===== src/rtl/mc_ctrl_pkg.sv =====
// Shared types and encodings for the multicycle MIPS controller.
// MC_CTRL_JAL_EN adds the JALEX state and jal decoding.
package mc_ctrl_pkg;

  typedef enum logic [3:0] {
    FETCH, DECODE, MEMADR, MEMRD, MEMWB, MEMWR, RTYPEEX, RTYPEWB,
    BEQEX, BNEEX, IEX, IWB, JEX,
`ifdef MC_CTRL_JAL_EN
    JALEX,
`endif
    TRAP
  } state_t;

  localparam logic [5:0] RTYPE = 6'b000000;
  localparam logic [5:0] J     = 6'b000010;
  localparam logic [5:0] JAL   = 6'b000011;
  localparam logic [5:0] BEQ   = 6'b000100;
  localparam logic [5:0] BNE   = 6'b000101;
  localparam logic [5:0] ADDI  = 6'b001000;
  localparam logic [5:0] SLTI  = 6'b001010;
  localparam logic [5:0] ANDI  = 6'b001100;
  localparam logic [5:0] ORI   = 6'b001101;
  localparam logic [5:0] LW    = 6'b100011;
  localparam logic [5:0] SW    = 6'b101011;

  localparam logic [5:0] F_ADD = 6'b100000;
  localparam logic [5:0] F_SUB = 6'b100010;
  localparam logic [5:0] F_AND = 6'b100100;
  localparam logic [5:0] F_OR  = 6'b100101;
  localparam logic [5:0] F_SLT = 6'b101010;

  localparam logic [3:0] ALU_ADD = 4'b0000;
  localparam logic [3:0] ALU_SUB = 4'b0010;
  localparam logic [3:0] ALU_AND = 4'b0100;
  localparam logic [3:0] ALU_OR  = 4'b0101;
  localparam logic [3:0] ALU_SLT = 4'b1010;

  localparam logic [1:0] ALUOP_ADD   = 2'b00;
  localparam logic [1:0] ALUOP_SUB   = 2'b01;
  localparam logic [1:0] ALUOP_FUNCT = 2'b10;
  localparam logic [1:0] ALUOP_IMM   = 2'b11;

  localparam logic [1:0] RD_RT  = 2'b00;
  localparam logic [1:0] RD_RD  = 2'b01;
  localparam logic [1:0] RD_R31 = 2'b10;

  localparam logic [1:0] WD_ALUOUT = 2'b00;
  localparam logic [1:0] WD_DATA   = 2'b01;
  localparam logic [1:0] WD_PC     = 2'b10;

  localparam logic [1:0] SB_REG   = 2'b00;
  localparam logic [1:0] SB_FOUR  = 2'b01;
  localparam logic [1:0] SB_IMM   = 2'b10;
  localparam logic [1:0] SB_BROFF = 2'b11;

  localparam logic [1:0] PC_ALU    = 2'b00;
  localparam logic [1:0] PC_ALUOUT = 2'b01;
  localparam logic [1:0] PC_JUMP   = 2'b10;

endpackage


===== src/rtl/mc_ctrl_aludec.sv =====
// ALU decoder: maps aluop plus funct/op to an alucontrol code and flags
// encodings the datapath cannot execute.
module mc_aludec
  import mc_ctrl_pkg::*;
(
  input  logic [1:0] aluop,
  input  logic [5:0] op,
  input  logic [5:0] funct,
  output logic [3:0] alucontrol,
  output logic       invalid
);

  always_comb begin
    alucontrol = ALU_ADD;
    invalid    = 1'b0;
    case (aluop)
      ALUOP_ADD: alucontrol = ALU_ADD;
      ALUOP_SUB: alucontrol = ALU_SUB;
      ALUOP_FUNCT:
        case (funct)
          F_ADD:   alucontrol = ALU_ADD;
          F_SUB:   alucontrol = ALU_SUB;
          F_AND:   alucontrol = ALU_AND;
          F_OR:    alucontrol = ALU_OR;
          F_SLT:   alucontrol = ALU_SLT;
          default: invalid    = 1'b1;
        endcase
      default:
        case (op)
          ADDI:    alucontrol = ALU_ADD;
          ANDI:    alucontrol = ALU_AND;
          ORI:     alucontrol = ALU_OR;
          SLTI:    alucontrol = ALU_SLT;
          default: invalid    = 1'b1;
        endcase
    endcase
  end

endmodule


===== src/rtl/mc_ctrl.sv =====
// Multicycle MIPS control FSM with memory wait-state timeout and sticky trap.
// Define MC_CTRL_JAL_EN to build jal support (JALEX state).
module mc_ctrl
  import mc_ctrl_pkg::*;
#(
  parameter int ALUCTRL_W = 4,
  parameter int MAX_WAIT  = 15,
  parameter int WAIT_W    = 4
) (
  input  logic                 clk,
  input  logic                 reset,
  input  logic [5:0]           op,
  input  logic [5:0]           funct,
  input  logic                 zero,
  input  logic                 mem_ready,
  output logic                 pcen,
  output logic                 irwrite,
  output logic                 regwrite,
  output logic                 memwrite,
  output logic                 alusrca,
  output logic                 iord,
  output logic                 extop,
  output logic [1:0]           regdst,
  output logic [1:0]           wdsel,
  output logic [1:0]           alusrcb,
  output logic [1:0]           pcsrc,
  output logic [ALUCTRL_W-1:0] alucontrol,
  output logic                 halted,
  output logic                 illegal,
  output logic                 memerr
);

  state_t              state, wait_next;
  logic   [WAIT_W-1:0] wcnt;
  logic   [1:0]        aluop;
  logic   [3:0]        alu_ctl;
  logic                alu_invalid;
  logic                timeout;

  mc_aludec u_aludec (
    .aluop      (aluop),
    .op         (op),
    .funct      (funct),
    .alucontrol (alu_ctl),
    .invalid    (alu_invalid)
  );

  assign alucontrol = ALUCTRL_W'(alu_ctl);

  always_comb begin
    timeout = (MAX_WAIT != 0) && !mem_ready && (wcnt == WAIT_W'(MAX_WAIT));
    case (state)
      FETCH:   wait_next = DECODE;
      MEMRD:   wait_next = MEMWB;
      default: wait_next = FETCH;
    endcase
  end

  // Counter defaults to clear; it only survives a stalled memory cycle.
  always_ff @(posedge clk or posedge reset) begin
    if (reset) begin
      state   <= FETCH;
      wcnt    <= '0;
      halted  <= 1'b0;
      illegal <= 1'b0;
      memerr  <= 1'b0;
    end else begin
      wcnt <= '0;
      case (state)
        FETCH, MEMRD, MEMWR:
          if (mem_ready) state <= wait_next;
          else if (timeout) begin
            state  <= TRAP;
            memerr <= 1'b1;
            halted <= 1'b1;
          end else wcnt <= wcnt + 1'b1;
        DECODE:
          case (op)
            LW, SW:                state <= MEMADR;
            RTYPE:                 state <= RTYPEEX;
            BEQ:                   state <= BEQEX;
            BNE:                   state <= BNEEX;
            ADDI, ANDI, ORI, SLTI: state <= IEX;
            J:                     state <= JEX;
`ifdef MC_CTRL_JAL_EN
            JAL:                   state <= JALEX;
`endif
            default: begin
              state   <= TRAP;
              illegal <= 1'b1;
              halted  <= 1'b1;
            end
          endcase
        MEMADR: state <= (op == SW) ? MEMWR : MEMRD;
        RTYPEEX:
          if (alu_invalid) begin
            state   <= TRAP;
            illegal <= 1'b1;
            halted  <= 1'b1;
          end else state <= RTYPEWB;
        IEX:  state <= IWB;
        TRAP: state <= TRAP;
        default: state <= FETCH;
      endcase
    end
  end

  always_comb begin
    pcen     = 1'b0;
    irwrite  = 1'b0;
    regwrite = 1'b0;
    memwrite = 1'b0;
    alusrca  = 1'b0;
    iord     = 1'b0;
    extop    = 1'b0;
    regdst   = RD_RT;
    wdsel    = WD_ALUOUT;
    alusrcb  = SB_REG;
    pcsrc    = PC_ALU;
    aluop    = ALUOP_ADD;
    if (!reset) begin
      case (state)
        FETCH: begin
          alusrcb = SB_FOUR;
          irwrite = mem_ready;
          pcen    = mem_ready;
        end
        DECODE:  alusrcb = SB_BROFF;
        MEMADR: begin
          alusrca = 1'b1;
          alusrcb = SB_IMM;
        end
        MEMRD:   iord = 1'b1;
        MEMWB: begin
          wdsel    = WD_DATA;
          regwrite = 1'b1;
        end
        MEMWR: begin
          iord     = 1'b1;
          memwrite = 1'b1;
        end
        RTYPEEX: begin
          alusrca = 1'b1;
          aluop   = ALUOP_FUNCT;
        end
        RTYPEWB: begin
          regdst   = RD_RD;
          regwrite = 1'b1;
        end
        BEQEX, BNEEX: begin
          alusrca = 1'b1;
          aluop   = ALUOP_SUB;
          pcsrc   = PC_ALUOUT;
          pcen    = (state == BEQEX) ? zero : !zero;
        end
        IEX: begin
          alusrca = 1'b1;
          alusrcb = SB_IMM;
          aluop   = ALUOP_IMM;
          extop   = (op == ANDI) || (op == ORI);
        end
        IWB:     regwrite = 1'b1;
        JEX: begin
          pcsrc = PC_JUMP;
          pcen  = 1'b1;
        end
`ifdef MC_CTRL_JAL_EN
        JALEX: begin
          pcsrc    = PC_JUMP;
          pcen     = 1'b1;
          regwrite = 1'b1;
          regdst   = RD_R31;
          wdsel    = WD_PC;
        end
`endif
        default: ;
      endcase
    end
  end

endmodule


===== config.mk =====
export PLATFORM = asap7
export DESIGN_NAME = mc_ctrl
export DESIGN_NICKNAME = d
export VERILOG_FILES = /design/src/rtl/mc_ctrl_pkg.sv /design/src/rtl/mc_ctrl_aludec.sv /design/src/rtl/mc_ctrl.sv
export SDC_FILE = /design/constraint.sdc
export NUM_CORES = 1
export LEC_CHECK = 0
export BUFFER_PORTS_ARGS = -buffer_cell BUFx4_ASAP7_75t_R
export CAP_MARGIN = 20
export CORE_ASPECT_RATIO = 0.5
export CORE_MARGIN = 1
export CORE_UTILIZATION = 50
export CORNER = TC
export CTS_BUF_LIST = BUFx8_ASAP7_75t_R
export DETAILED_ROUTE_END_ITERATION = 16
export PLACE_DENSITY_LB_ADDON = 0.12
export SYNTH_ARGS = -nofsm -noshare
export SYNTH_HDL_FRONTEND = slang
export SYNTH_SLANG_ARGS = --single-unit
export TNS_END_PERCENT = 10

===== constraint.sdc =====
# times in ps, capacitances in fF
create_clock -name clk -period 320 [get_ports clk]
set_input_delay 48 -clock clk [delete_from_list [all_inputs] [get_ports clk]]
set_output_delay 48 -clock clk [all_outputs]
set_load 0.5 [all_outputs]

=== Word-level counts from Yosys, hierarchy flattened ===
Cells that the tools add are included.

* Reduce and logical (&&, ||, !) cells: 23
* Equality and inequality tests: 35
* Bitwise logic cells: 1
* Multipliers: 0
* Muxes and demuxes: 47
* $add $sub $neg: 1
* Order comparisons: 0
* Divide/modulo/power cells: 0
* Shift-type cells: 0

{| class="wikitable"
|+ Operators with widths
! operator !! count
|-
| one-hot mux 4 bit (6 select lines) || 2
|-
| equality test 6 bit, second input constant || 7
|-
| equality test 4 bit, second input constant || 7
|-
| equality test 6 x 4 -> 1 bit, second input constant || 4
|-
| two-way mux 1 bit || 24
|-
| two-way mux 4 bit || 6
|-
| one-hot mux 4 bit (3 select lines) || 2
|-
| equality test 4 x 3 -> 1 bit, second input constant || 4
|-
| one-hot mux 4 bit (4 select lines) || 1
|-
| equality test 6 x 3 -> 1 bit, second input constant || 2
|-
| one-hot mux 2 bit (3 select lines) || 2
|-
| OR reduction 10 bit || 1
|-
| OR reduction 2 bit || 5
|-
| OR reduction 5 bit || 2
|-
| equality test 4 x 2 -> 1 bit, second input constant || 2
|-
| != test 2 bit, second input constant || 4
|-
| equality test 6 x 2 -> 1 bit, second input constant || 1
|-
| zero test 6 bit || 1
|-
| two-way mux 2 bit || 3
|-
| one-hot mux 1 bit (3 select lines) || 2
|-
| one-hot mux 3 bit (2 select lines) || 1
|-
| AND reduction 3 bit || 2
|-
| OR reduction 3 bit || 2
|-
| AND reduction 5 bit || 1
|-
| other kinds (17) || 19
|}

* ROM bits: 0
* Word-level logic and storage cells: 112
* Memory bits (writable): 0
* Output and inout port bits: 22
* Memories: 0
* Register bits after elaboration: 11
* Bits in latches: 0
* Input port bits: 16

=== Logic depth before layout (Yosys ltp) ===
Gate-level depths: netlist of run 1.

* Depth after elaboration: 9
* Mapped depth: 6
* Depth with buffers taken out: 5

=== By module ===
From an unflattened synthesis of run 1, not the netlist that was laid out.

* Cells, all modules: 161
* Area total of the unflattened synthesis: 18.312 µm²

{| class="wikitable"
|+ By module, submodules not included
! module !! sequential area each (µm²) !! cells each !! area each (µm²) !! times used
|-
| mc_ctrl || 4.170 || 132 || 15.848 || 1
|-
| mc_aludec || 0.000 || 29 || 2.464 || 1
|}

=== Least setup slack after synthesis of run 1 ===
OpenSTA, ideal clock, no wires.

* Path type: register to output
* From: register state[0]
* To: output port alucontrol[0]
* Data required time: 272.0 ps
* Cell stages (with the launch flop): 7
* Arrival time: 214.0 ps
* Setup slack: 58.0 ps
* Buffers on the path: 1
* Path through: DFFASRHQNx1 -> BUFx6f -> NAND2x2 -> OR4x1 -> INVx1 -> AND5x1 -> AO22x2

* Longest elaborated chain between the ends: 6
* Elaborated cells between the ends (all ways): 11
* Classes of those cells: eq/ne: 6; mux: 3; reduce/logical: 2

{| class="wikitable"
|+ Ends and longest elaborated chain
! item !! RTL line !! source
|-
| start, declared || mc_ctrl.sv:33 || <nowiki>state_t state, wait_next;</nowiki>
|-
| start signal, assigned || mc_ctrl.sv:71 || <nowiki>if (mem_ready) state <= wait_next;</nowiki>
|-
| start signal, assigned || mc_ctrl.sv:94 || <nowiki>MEMADR: state <= (op == SW) ? MEMWR : MEMRD;</nowiki>
|-
| equality test 4 bit || mc_ctrl.sv:122 || <nowiki>case (state)</nowiki>
|-
| OR reduction 2 bit || mc_ctrl.sv:122 ||
|-
| one-hot mux 2 bit (3 select lines) * || mc_ctrl.sv:122 ||
|-
| two-way mux 2 bit * || mc_ctrl.sv:121 || <nowiki>if (!reset) begin</nowiki>
|-
| equality test 2 bit, or another cell as far along || mc_ctrl_aludec.sv:16 || <nowiki>case (aluop)</nowiki>
|-
| one-hot mux 4 bit (3 select lines) * || mc_ctrl_aludec.sv:16 ||
|-
| end, declared || mc_ctrl.sv:27 || <nowiki>output logic [ALUCTRL_W-1:0] alucontrol,</nowiki>
|}

Mark *: on every way between the ends. The rest lies on a longest branch, timed or not.

=== Final worst setup path of run 1 ===
* From: register state[0]
* To: output port pcen

* Longest elaborated chain between the ends: 4
* Elaborated cells between the ends (all ways): 8
* Classes of those cells: eq/ne: 3; mux: 3; reduce/logical: 2

{| class="wikitable"
|+ Ends and longest elaborated chain
! item !! RTL line !! source
|-
| equality test 4 bit, on equally long branches || mc_ctrl.sv:122, mc_ctrl.sv:154 ||
|-
| two-way mux 1 bit / OR reduction 2 bit (equally long branches) || mc_ctrl.sv:154, mc_ctrl.sv:122 ||
|-
| one-hot mux 1 bit (3 select lines) * || mc_ctrl.sv:122 ||
|-
| two-way mux 1 bit * || mc_ctrl.sv:121 ||
|-
| end, declared || mc_ctrl.sv:16 || <nowiki>output logic pcen,</nowiki>
|}

Marks and branches as above.

==> parameters.txt, run 1 <==
Parameter                              Value

Die
  Overall die width    around 11 um
  Placeable core area    ~34 um^2
  Starting density of the core    53.2%
  DIE HEIGHT    6.28 um
  Die outline area    around 66 um^2
  Number of top-level pins    38
  Rows    15

Yosys
  Share of Yosys cell area claimed by the top area cell type    22.8%
  Sequential element share of the synthesized area    22.8%
  Synth Area per Inst    between 0.1 and 0.15 um^2
  Cells after synthesis    roughly 160
  Warnings from Yosys    1
  Number of distinct library cells after synthesis    between 40 and 50
  Combined area of all synthesized cells    roughly 18 um^2
  Cell type with the largest total area after synthesis    DFFASRHQNx1
  Cells taking the most area after synthesis    DFFASRHQNx1 23%, BUFx6f 7.2%, AO21x1 6.7%
  Synthesis-stage register bit count    11

Drt
  DRC errors left    0
  Number of vias after detailed routing    around 1600
  Post-DRT Antenna Nets    0
  Total Routed Length    approximately 400 um
  Starting DRC count in detailed routing    56
  DR pass1 iterations    3
  Vias per std cell    6.87
  Average detailed-routed wire length per instance    around 1.7 um

Global routing
  GR M3 Demand/Resource    between 10% and 20%
  Most congested layer reported by global routing    M2
  Number of global-route vias before repair    1542
  M2 Resource Use GR    roughly 18%
  Pin count of the biggest net entering global routing    18
  All-Layer GR Usage    7.67%
  Global-route wire length before repair    approximately 680 um
  Total gr overflow    0
  M4 Track Usage GR    3.29%

Finish
  Share of cells above drive strength 1    a little over two fifths
  Most common cell after layout, fill and taps aside    BUFx4
  Synth-to-Final Area Change    29.4%
  Final std cell area, no fill    23.7 um^2
  Area of combinational cells with multiple inputs    around 11 um^2
  Leading cell types in the layout, fill and taps excluded    31 x BUFx4, 17 x INVx1, 14 x AO21x1
  Storage element area    about 4.2 um^2
  Final non-filler cell total    between 200 and 250
  Post-layout net count    between 200 and 250
  Filler Cells Inserted    194
  Number of antenna repair diodes    0

Clocking
  Clock tree root driver cell    BUFx8
  Clock latency on the worst-skew pair    42 ps
  Maximum level of the CTS H-tree    1
  Number of sinks driven by the clock tree    11
  Number of buffers inserted during clock tree synthesis    3
  Clock tree from TritonCTS    built
  Maximum count of clock buffers along a single path    2
  Worst-path clk slew    12 ps

Power
  Total power per unit cell area    approximately 15000 nW/um^2
  Sum of internal, switching and leakage power    about 360 uW
  Leakage power    roughly 22 nW
  Worst-case vdd ir drop    about 0.0042 V

Placement
  Post-placement worst setup slack    30.8 ps
  Placer Congestion    around 0.51
  Half-perimeter wire length after placement    roughly 320 um
  Cell total after placement    ~230
  Number of port buffers    35
  Area after DPL    about 22 um^2

STA
  Highest Clock Rate    approximately 3.1 GHz
  Slew headroom    between 80% and 90%
  Maximum clock skew at final layout    between 1 and 1.5 ps
  Final count of pins violating max slew    0
  Final critical path time including I/O delays and setup    around 330 ps
  Hold slack    45.6 ps
  Number of setup violations in the final report    6
  Minimum setup slack in the final design    -5.48 ps
  Slew at the pin with the worst max-slew slack    62.8 ps
  Final period util    102%
  RSZ-0062 raised after global routing    true
  Final Hold Fails    0

Flow run
  Maximum capacitance violations    0

Setup path
  Required @ worst endpoint    between 200 and 300 ps
  Reg-to-Reg Start    state[0]
  Critical setup path kind    reg2out
  Worst reg-to-reg setup slack    approximately 25 ps
  Kind of start point of the critical path    flip-flop
  CP Data Arrival Time    between 200 and 300 ps
  Critical path fanouts, max    17
  Capturing point of the worst reg2reg path    state[1]
  R2R cell count    5
  Critical Path End Type    output pin

Min path
  Worst hold path class    in2async

Status
  Status    finished, violations left
  Violations in the final reports    negative setup slack
cell usage after synthesis, drive strengths merged:
library cell / count
TIEHI: 1
AO32: 3
DFFASRHQN: 11
OR5: 3
NAND3: 1
BUF: 14
TIELO: 1
OR4: 4
AO22: 2
OAI21: 4
OR2: 5
AOI211: 1
AOI22: 1
AND5: 2
MAJ: 1
OA31: 1
NOR2: 7
AND2: 7
AND3: 14
NAND2: 7
OR3: 10
AND4: 10
XNOR2: 2
XOR2: 2
INV: 21
AOI21: 2
OA21: 2
AO21: 15
OA211: 3
logic make-up after synthesis:
| family | after synthesis | share of synthesized area [%] |
|---|---|---|
| buffers and inverters | 35 | 15.1 |
| adder cells (fa/ha/maj) | 1 | 0.718 |
| flip-flops | 11 | 22.8 |
| XOR/XNOR | 4 | 3.59 |
| other | 2 | 0.478 |
| AO/OA/AOI/OAI | 34 | 20.5 |
| AND/OR/NAND/NOR | 70 | 36.8 |
routing by layer:
metal | routed length [um] | vias up
M7 | 0 | -
M1 | - | 638
M6 | 0 | 0
M4 | 50 | 20
M3 | 195 | 110
M2 | 152 | 868
M5 | 13 | 0
through the flow:
step	util (%)	TNS, ps
floorplan	-	0
global placement	64.6	0
detailed placement	64.6	0
CTS	67.8	-0.617
global route	68.9	-46.9
finish	68.9	-22.5
how the worst max path moves through the flow:
stage / end / cells after the start / from
final: pcen / 5 / state[0]
after global routing: alucontrol[0] / 6 / state[3]
after CTS: pcen / 5 / state[0]
after detailed placement: alucontrol[3] / 6 / state[2]
after global placement: alucontrol[3] / 6 / state[2]
after floorplan: alucontrol[0] / 6 / state[0]
registers in the layout (all words and copies together) (netlist names):
register  count
wcnt          4
illegal       1
halted        1
state         4
memerr        1
critical path: stages (launching register included):
cell	delay [ps]
DFFASRHQNx1	78
BUFx3	45
XNOR2x2	42
AO21x1	20
OR2x2	22
BUFx4	24
final cells by class:
class	count	area share, %
well taps	30	3.70
multi-input cells	109	47.9
clock inverters	1	0.185
clock buffers	3	2.22
tie cells	13	2.40
inverters	21	4.37
repair buffers	50	21.6
flip-flops and latches	11	17.6
repair_timing:
action,4_1_cts,5_1_grt
setup buffers,3,4
pin swaps,10,2
hold buffers,0,0
gates resized for setup,8,2
endpoints found under the setup margin,6,6
power breakdown:
group / internal [mW] / switching (mW)
clock network: 0.0323 / 0.0148
logic: 0.134 / 0.118
registers: 0.0469 / 0.0135
(Power assumes the default switching activity.)
==> run 2: changes to the inputs <==
==> constraint.sdc (replaced) <==
# times in ps, capacitances in fF
create_clock -name clk -period 345 [get_ports clk]
set_input_delay 51.75 -clock clk [delete_from_list [all_inputs] [get_ports clk]]
set_output_delay 51.75 -clock clk [all_outputs]
set_load 0.5 [all_outputs]
==> parameters.txt, run 2 (synthesized netlist as in run 1, its figures left out) <==
Parameter                              Value

Clocking
  Maximum level of the CTS H-tree    1 (unchanged)
  Clock tree root driver cell    BUFx8
  Clock latency on the worst-skew pair    42 ps (about the same)
  Number of buffers inserted during clock tree synthesis    3 (unchanged)
  Worst-path clk slew    12 ps (about the same)
  Hold buffer count at cts    0 (unchanged)
  Clock tree from TritonCTS    built
  Number of sinks driven by the clock tree    11 (unchanged)
  Maximum count of clock buffers along a single path    2 (unchanged)

Global routing
  Number of global-route vias before repair    1484 (-3.8%)
  All-Layer GR Usage    7.43% (-0.25 points)
  Global-route wire length before repair    657 um (-3.0%)
  Total gr overflow    0 (unchanged)
  Pin count of the biggest net entering global routing    17 (-1)

Die
  Number of top-level pins    38 (unchanged)
  Die outline area    66.2 um^2 (unchanged)
  Rows    15 (unchanged)
  DIE HEIGHT    6.28 um (unchanged)
  Overall die width    10.6 um (unchanged)
  Starting density of the core    53.2% (unchanged)
  Placeable core area    34.3 um^2 (unchanged)

STA
  Slew headroom    78.0% (-2.4 points)
  Final period util    between 90% and 100%
  Maximum clock skew at final layout    1.33 ps (-0.134 ps)
  Final critical path time including I/O delays and setup    about 340 ps
  Slew at the pin with the worst max-slew slack    70.4 ps (+7.60 ps)
  Highest Clock Rate    about 2.9 GHz
  Number of setup violations in the final report    0 (-6)
  Final Hold Fails    0 (unchanged)
  Minimum setup slack in the final design    4.07 ps (+9.55 ps)
  RSZ-0062 raised after global routing    true
  Final count of pins violating max slew    0 (unchanged)

Finish
  Share of cells above drive strength 1    42.0% (-0.84 points)
  Synth-to-Final Area Change    27.0%
  Storage element area    4.17 um^2 (unchanged)
  Post-layout net count    222 (-1.3%)
  Leading cell types in the layout, fill and taps excluded    35 x BUFx4, 17 x INVx1, 14 x AO21x1
  Largest registers    state: 4 flops, wcnt: 4 flops
  Area of combinational cells with multiple inputs    11.3 um^2 (-0.52%)
  Most common cell after layout, fill and taps aside    BUFx4
  Number of antenna repair diodes    0 (unchanged)
  Filler Cells Inserted    199 (+2.6%)

Setup path
  Critical Path End Type    output pin
  Reg-to-Reg Start    state[2]
  Kind of start point of the critical path    flip-flop
  R2R cell count    5 (unchanged)
  Required @ worst endpoint    293 ps (+21 ps)
  Critical path fanouts, max    7 (-10)
  Worst reg-to-reg setup slack    64 ps (+39 ps)
  Worst Setup SP    state[2]
  CP Data Arrival Time    289 ps (+12 ps)
  Capturing point of the worst reg2reg path    state[1]
  Critical setup path kind    reg2out

Drt
  Average detailed-routed wire length per instance    1.70 um (-1.7%)
  Post-DRT Antenna Nets    0 (unchanged)
  M3 routed wirelength    182 um (-6.7%)
  Length of routed wiring on M2    153 um (+0.66%)
  Vias per std cell    7.06 (+2.6%)
  DRC errors left    0 (unchanged)
  DR top layer    M5
  Routed M4 length    47 um (-6.0%)
  Total Routed Length    400 um (-2.9%)
  DR pass1 iterations    2 (-1)
  Starting DRC count in detailed routing    46 (-18%)
  Number of vias after detailed routing    1658 (+1.3%)

Flow run
  Maximum capacitance violations    0 (unchanged)

Power
  Leakage power    21.0 nW (-4.0%)
  Total power per unit cell area    14000 nW/um^2 (-8.1%)
  Worst-case vdd ir drop    0.00386 V (-7.8%)
  Sum of internal, switching and leakage power    325 uW (-9.8%)

Placement
  Half-perimeter wire length after placement    318 um (-0.84%)
  Placer Congestion    0.528 (+3.0%)
  Post-placement worst setup slack    38.9 ps (+8.09 ps)
  Number of port buffers    35 (unchanged)

Status
  Status    complete, no violations

Min path
  Worst hold path class    in2async
==> run 2: cell types whose count changed in the layout (fill, tap and decap cells not counted), sizes merged <==
cell,delta
BUF,-3
==> run 2: how the worst max path moves through the flow <==
stage,to,depth (start not counted)
3_3_place_gp,alucontrol[1],7
5_1_grt,alucontrol[0],5
4_1_cts,alucontrol[1],6
3_5_place_dp,alucontrol[0],6
6_report,alucontrol[0],5
2_1_floorplan,alucontrol[0],6
==> run 2: where the power goes <==
group | leakage, nW | internal (mW) | total, mW | switching (mW)
registers | 1.87 | 0.0435 | 0.0558 | 0.0123
logic | 18.4 | 0.119 | 0.226 | 0.107
clock network | 0.742 | 0.0299 | 0.0430 | 0.0131
total | 21.0 | 0.193 | 0.325 | 0.132
==> run 2: critical path: stages, from the launching register on <==
cell	delay, ps
DFFASRHQNx1	85
OR4x1	52
INVx1	16
AND5x1	45
AO22x2	25
BUFx4	22
==> run 2: through the flow <==
step	hold WS [ps]	util, %	instance area, um^2	setup TNS (ps)	instances
global route	31.7	67.6	23.2	-0.638	235
floorplan	53.7	-	18.8	0	168
detailed placement	56.3	64.3	22.1	0	226
finish	31.5	67.6	23.2	0	235
CTS	30.6	67.0	23.0	-1.02	234
global placement	55.8	64.3	22.1	0	226
==> run 2: repair_timing <==
action,4_1_cts,5_1_grt
hold endpoints to repair,0,0
pin swaps,1,0
gates resized for setup,0,2
setup buffers,4,1
endpoints found under the setup margin,3,5
==> run 2: metal layers <==
metal	up-vias	GRT usage, %
M1	632	-
M2	885	17.4
M3	121	13.4
M4	20	2.80
M5	0	3.01
M6	0	0
M7	-	0
==> run 2: layout make-up <==
class	instances	share of cell area, %
tie cells	13	2.45
multi-input cells	109	48.6
flip-flops and latches	11	18.0
clock inverters	1	0.188
well taps	30	3.77
repair buffers	47	20.4
inverters	21	4.40
clock buffers	3	2.26
==> run 3: changes to the inputs <==
--- a/config.mk
+++ b/config.mk
@@ -7,9 +7,9 @@
 export LEC_CHECK = 0
 export BUFFER_PORTS_ARGS = -buffer_cell BUFx4_ASAP7_75t_R
 export CAP_MARGIN = 20
-export CORE_ASPECT_RATIO = 0.5
+export CORE_ASPECT_RATIO = 0.6
 export CORE_MARGIN = 1
-export CORE_UTILIZATION = 50
+export CORE_UTILIZATION = 55
 export CORNER = TC
 export CTS_BUF_LIST = BUFx8_ASAP7_75t_R
 export DETAILED_ROUTE_END_ITERATION = 16
==> parameters.txt, run 3 (synthesized netlist as in run 1, its figures left out) <==
Parameter                              Value

Die
  DIE HEIGHT    6.47 um (+3.0%)
  Placeable core area    32.0 um^2 (-6.9%)
  Overall die width    9.44 um (-11%)
  Starting density of the core    57.2% (+4.0 points)
  Number of top-level pins    38 (unchanged)
  Rows    16 (+1)
  Die outline area    61.1 um^2 (-7.8%)

Drt
  DRC errors left    0 (unchanged)
  Vias per std cell    6.92 (-1.9%)
  Post-DRT Antenna Nets    0 (unchanged)
  DR pass1 iterations    4 (+2)
  Total Routed Length    430 um (+7.5%)
  Average detailed-routed wire length per instance    1.82 um (+7.0%)
  Starting DRC count in detailed routing    33 (-28%)
  Number of vias after detailed routing    1633 (-1.5%)

Finish
  Leading cell types in the layout, fill and taps excluded    35 x BUFx4, 17 x INVx1, 14 x AO21x1
  Most common cell after layout, fill and taps aside    BUFx4
  Synth-to-Final Area Change    26.5%
  Largest registers    state: 4 flops, wcnt: 4 flops
  Filler Cells Inserted    171 (-14%)
  Number of antenna repair diodes    0 (unchanged)
  Share of cells above drive strength 1    41.7% (-0.28 points)
  Post-layout net count    221 (-0.45%)

Setup path
  Critical setup path kind    reg2out
  Largest delay share family, worst path    simple AND/OR/NAND/NOR gates
  Critical path fanouts, max    7 (unchanged)
  Cell-by-cell listing of the critical path    OR4x1 > INVx1 > AND5x1 > AO22x2 > BUFx4
  Delay of the slowest critical-path stage    87 ps (+2 ps)
  Worst Setup SP    state[2]
  Reg-to-Reg Start    state[2]
  CP Data Arrival Time    288 ps (about the same)
  Worst-path cell with the longest stage delay    DFFASRHQNx1
  Total buffers and inverters traversed by the critical path    2 (unchanged)
  Critical Path End Type    output pin
  Kind of start point of the critical path    flip-flop
  Required @ worst endpoint    293 ps (about the same)

STA
  RSZ-0062 raised after global routing    false
  Hold slack    30.6 ps (-0.823 ps)
  Setup TNS Final    0 ps (unchanged)
  Number of setup violations in the final report    0 (unchanged)
  Slew headroom    76.2% (-1.8 points)
  Minimum setup slack in the final design    5.14 ps (+1.06 ps)
  Final period util    98.5% (-0.31 points)
  Maximum clock skew at final layout    1.12 ps (-0.215 ps)
  Highest Clock Rate    2.94 GHz (+0.31%)
  Final Hold Fails    0 (unchanged)
  Final count of pins violating max slew    0 (unchanged)
  Final critical path time including I/O delays and setup    340 ps (-1.06 ps)
  Slew at the pin with the worst max-slew slack    76.1 ps (+5.72 ps)

Power
  Clk network pwr share    13.6% (+0.4 points)
  Net load switching power    135 uW (+2.1%)
  Leakage power    20.8 nW (-1.1%)
  Gate power share    68.1% (-1.5 points)
  Total power per unit cell area    14000 nW/um^2 (about the same)
  Internal    188 uW (-2.2%)
  Worst-case vdd ir drop    0.00308 V (-20%)
  Fraction of power spent switching nets    41.7% (+1.0 points)
  Portion of total power attributed to sequential cells    18.2% (+1.0 points)

Global routing
  Number of global-route vias before repair    1523 (+2.6%)
  GR M3 Demand/Resource    16.5% (+3.1 points)
  Total gr overflow    0 (unchanged)
  Most congested layer reported by global routing    M2
  Pin count of the biggest net entering global routing    17 (unchanged)
  M4 Track Usage GR    3.29% (+0.49 points)
  M2 Resource Use GR    20.7% (+3.4 points)
  Global-route wire length before repair    690 um (+5.0%)
  All-Layer GR Usage    8.68% (+1.3 points)

Clocking
  Number of buffers inserted during clock tree synthesis    3 (unchanged)
  Maximum count of clock buffers along a single path    2 (unchanged)
  Maximum level of the CTS H-tree    1 (unchanged)
  Clock tree root driver cell    BUFx8
  Hold buffer count at cts    0 (unchanged)
  Worst-path clk slew    12 ps (about the same)
  Clock tree from TritonCTS    built
  Number of sinks driven by the clock tree    11 (unchanged)
  Clock latency on the worst-skew pair    43 ps (about the same)

Placement
  Number of port buffers    35 (unchanged)
  Half-perimeter wire length after placement    341 um (+7.2%)
  Placer Congestion    0.537 (+1.6%)
  Post-placement worst setup slack    40.2 ps (+1.30 ps)

Flow run
  Maximum capacitance violations    0 (unchanged)

Min path
  Worst hold path class    in2async

Status
  Status    complete, no violations
-- run 3: cell types whose count changed in the layout (fill, tap and decap cells not counted) --
| cell | before | now |
|---|---|---|
| BUFx3 | 10 | 11 |
| AND2x2 | 7 | 6 |
| BUFx6f | 2 | 0 |
| AND2x4 | 0 | 1 |
-- run 3: metrics by stage --
stage	utilization (%)	cell area [um^2]	instances	total power, mW
after floorplan	-	18.8	168	0.238
after global placement	69.6	22.2	229	0.265
after detailed placement	69.6	22.2	229	0.268
after CTS	71.6	22.9	234	0.314
after global routing	72.4	23.1	236	0.334
final	72.4	23.1	236	0.323
-- run 3: power by group through the flow --
stage               combinational (mW)  sequential [mW]  clock, mW
floorplan                        0.189           0.0496          0
global placement                 0.205           0.0605          0
detailed placement               0.207           0.0610          0
CTS                              0.212           0.0587     0.0437
global route                     0.229           0.0596     0.0455
finish                           0.220           0.0590     0.0441
-- run 3: worst paths after layout --
path	to	cells after the start	slack, ps
max	alucontrol[0]	5	5
min	state[1]	2	31
max reg2reg	state[2]	6	57
min reg2reg	illegal	1	56
max in group asynchronous	state[0]	2	299
min in group clk	illegal	1	56
-- run 3: layer usage --
| metal | vias to the layer above | routed length (um) | share of wire [%] |
|---|---|---|---|
| M7 | - | 0 | 0 |
| M6 | 0 | 0 | 0 |
| M5 | 0 | 16 | 3.7 |
| M4 | 24 | 50 | 12 |
| M3 | 134 | 198 | 46 |
| M2 | 845 | 166 | 39 |
| M1 | 630 | - | - |
-- run 3: timing repair --
action	CTS	global route
setup endpoints to repair	2	4
pin swaps	0	1
resized for setup	0	1
gates cloned	0	0
setup buffers	1	2
-- run 3: final cells by class --
cell class | instances | area, um^2 | area share [%]
inverters | 21 | 1.02 | 4.41
multi-input cells | 109 | 11.3 | 49.0
clock buffers | 3 | 0.525 | 2.27
clock inverters | 1 | 0.0437 | 0.189
repair buffers | 46 | 4.53 | 19.6
flip-flops and latches | 11 | 4.17 | 18.0
well taps | 32 | 0.933 | 4.04
tie cells | 13 | 0.569 | 2.46
-- run 3: worst register-to-register path, stage by stage (launching register included) --
cell and delay [ps]:
DFFASRHQNx1 86, BUFx3 41, XOR2x1 27, AO21x2 30, NAND3x1 21, OA211x2 47
AOI22x1 15
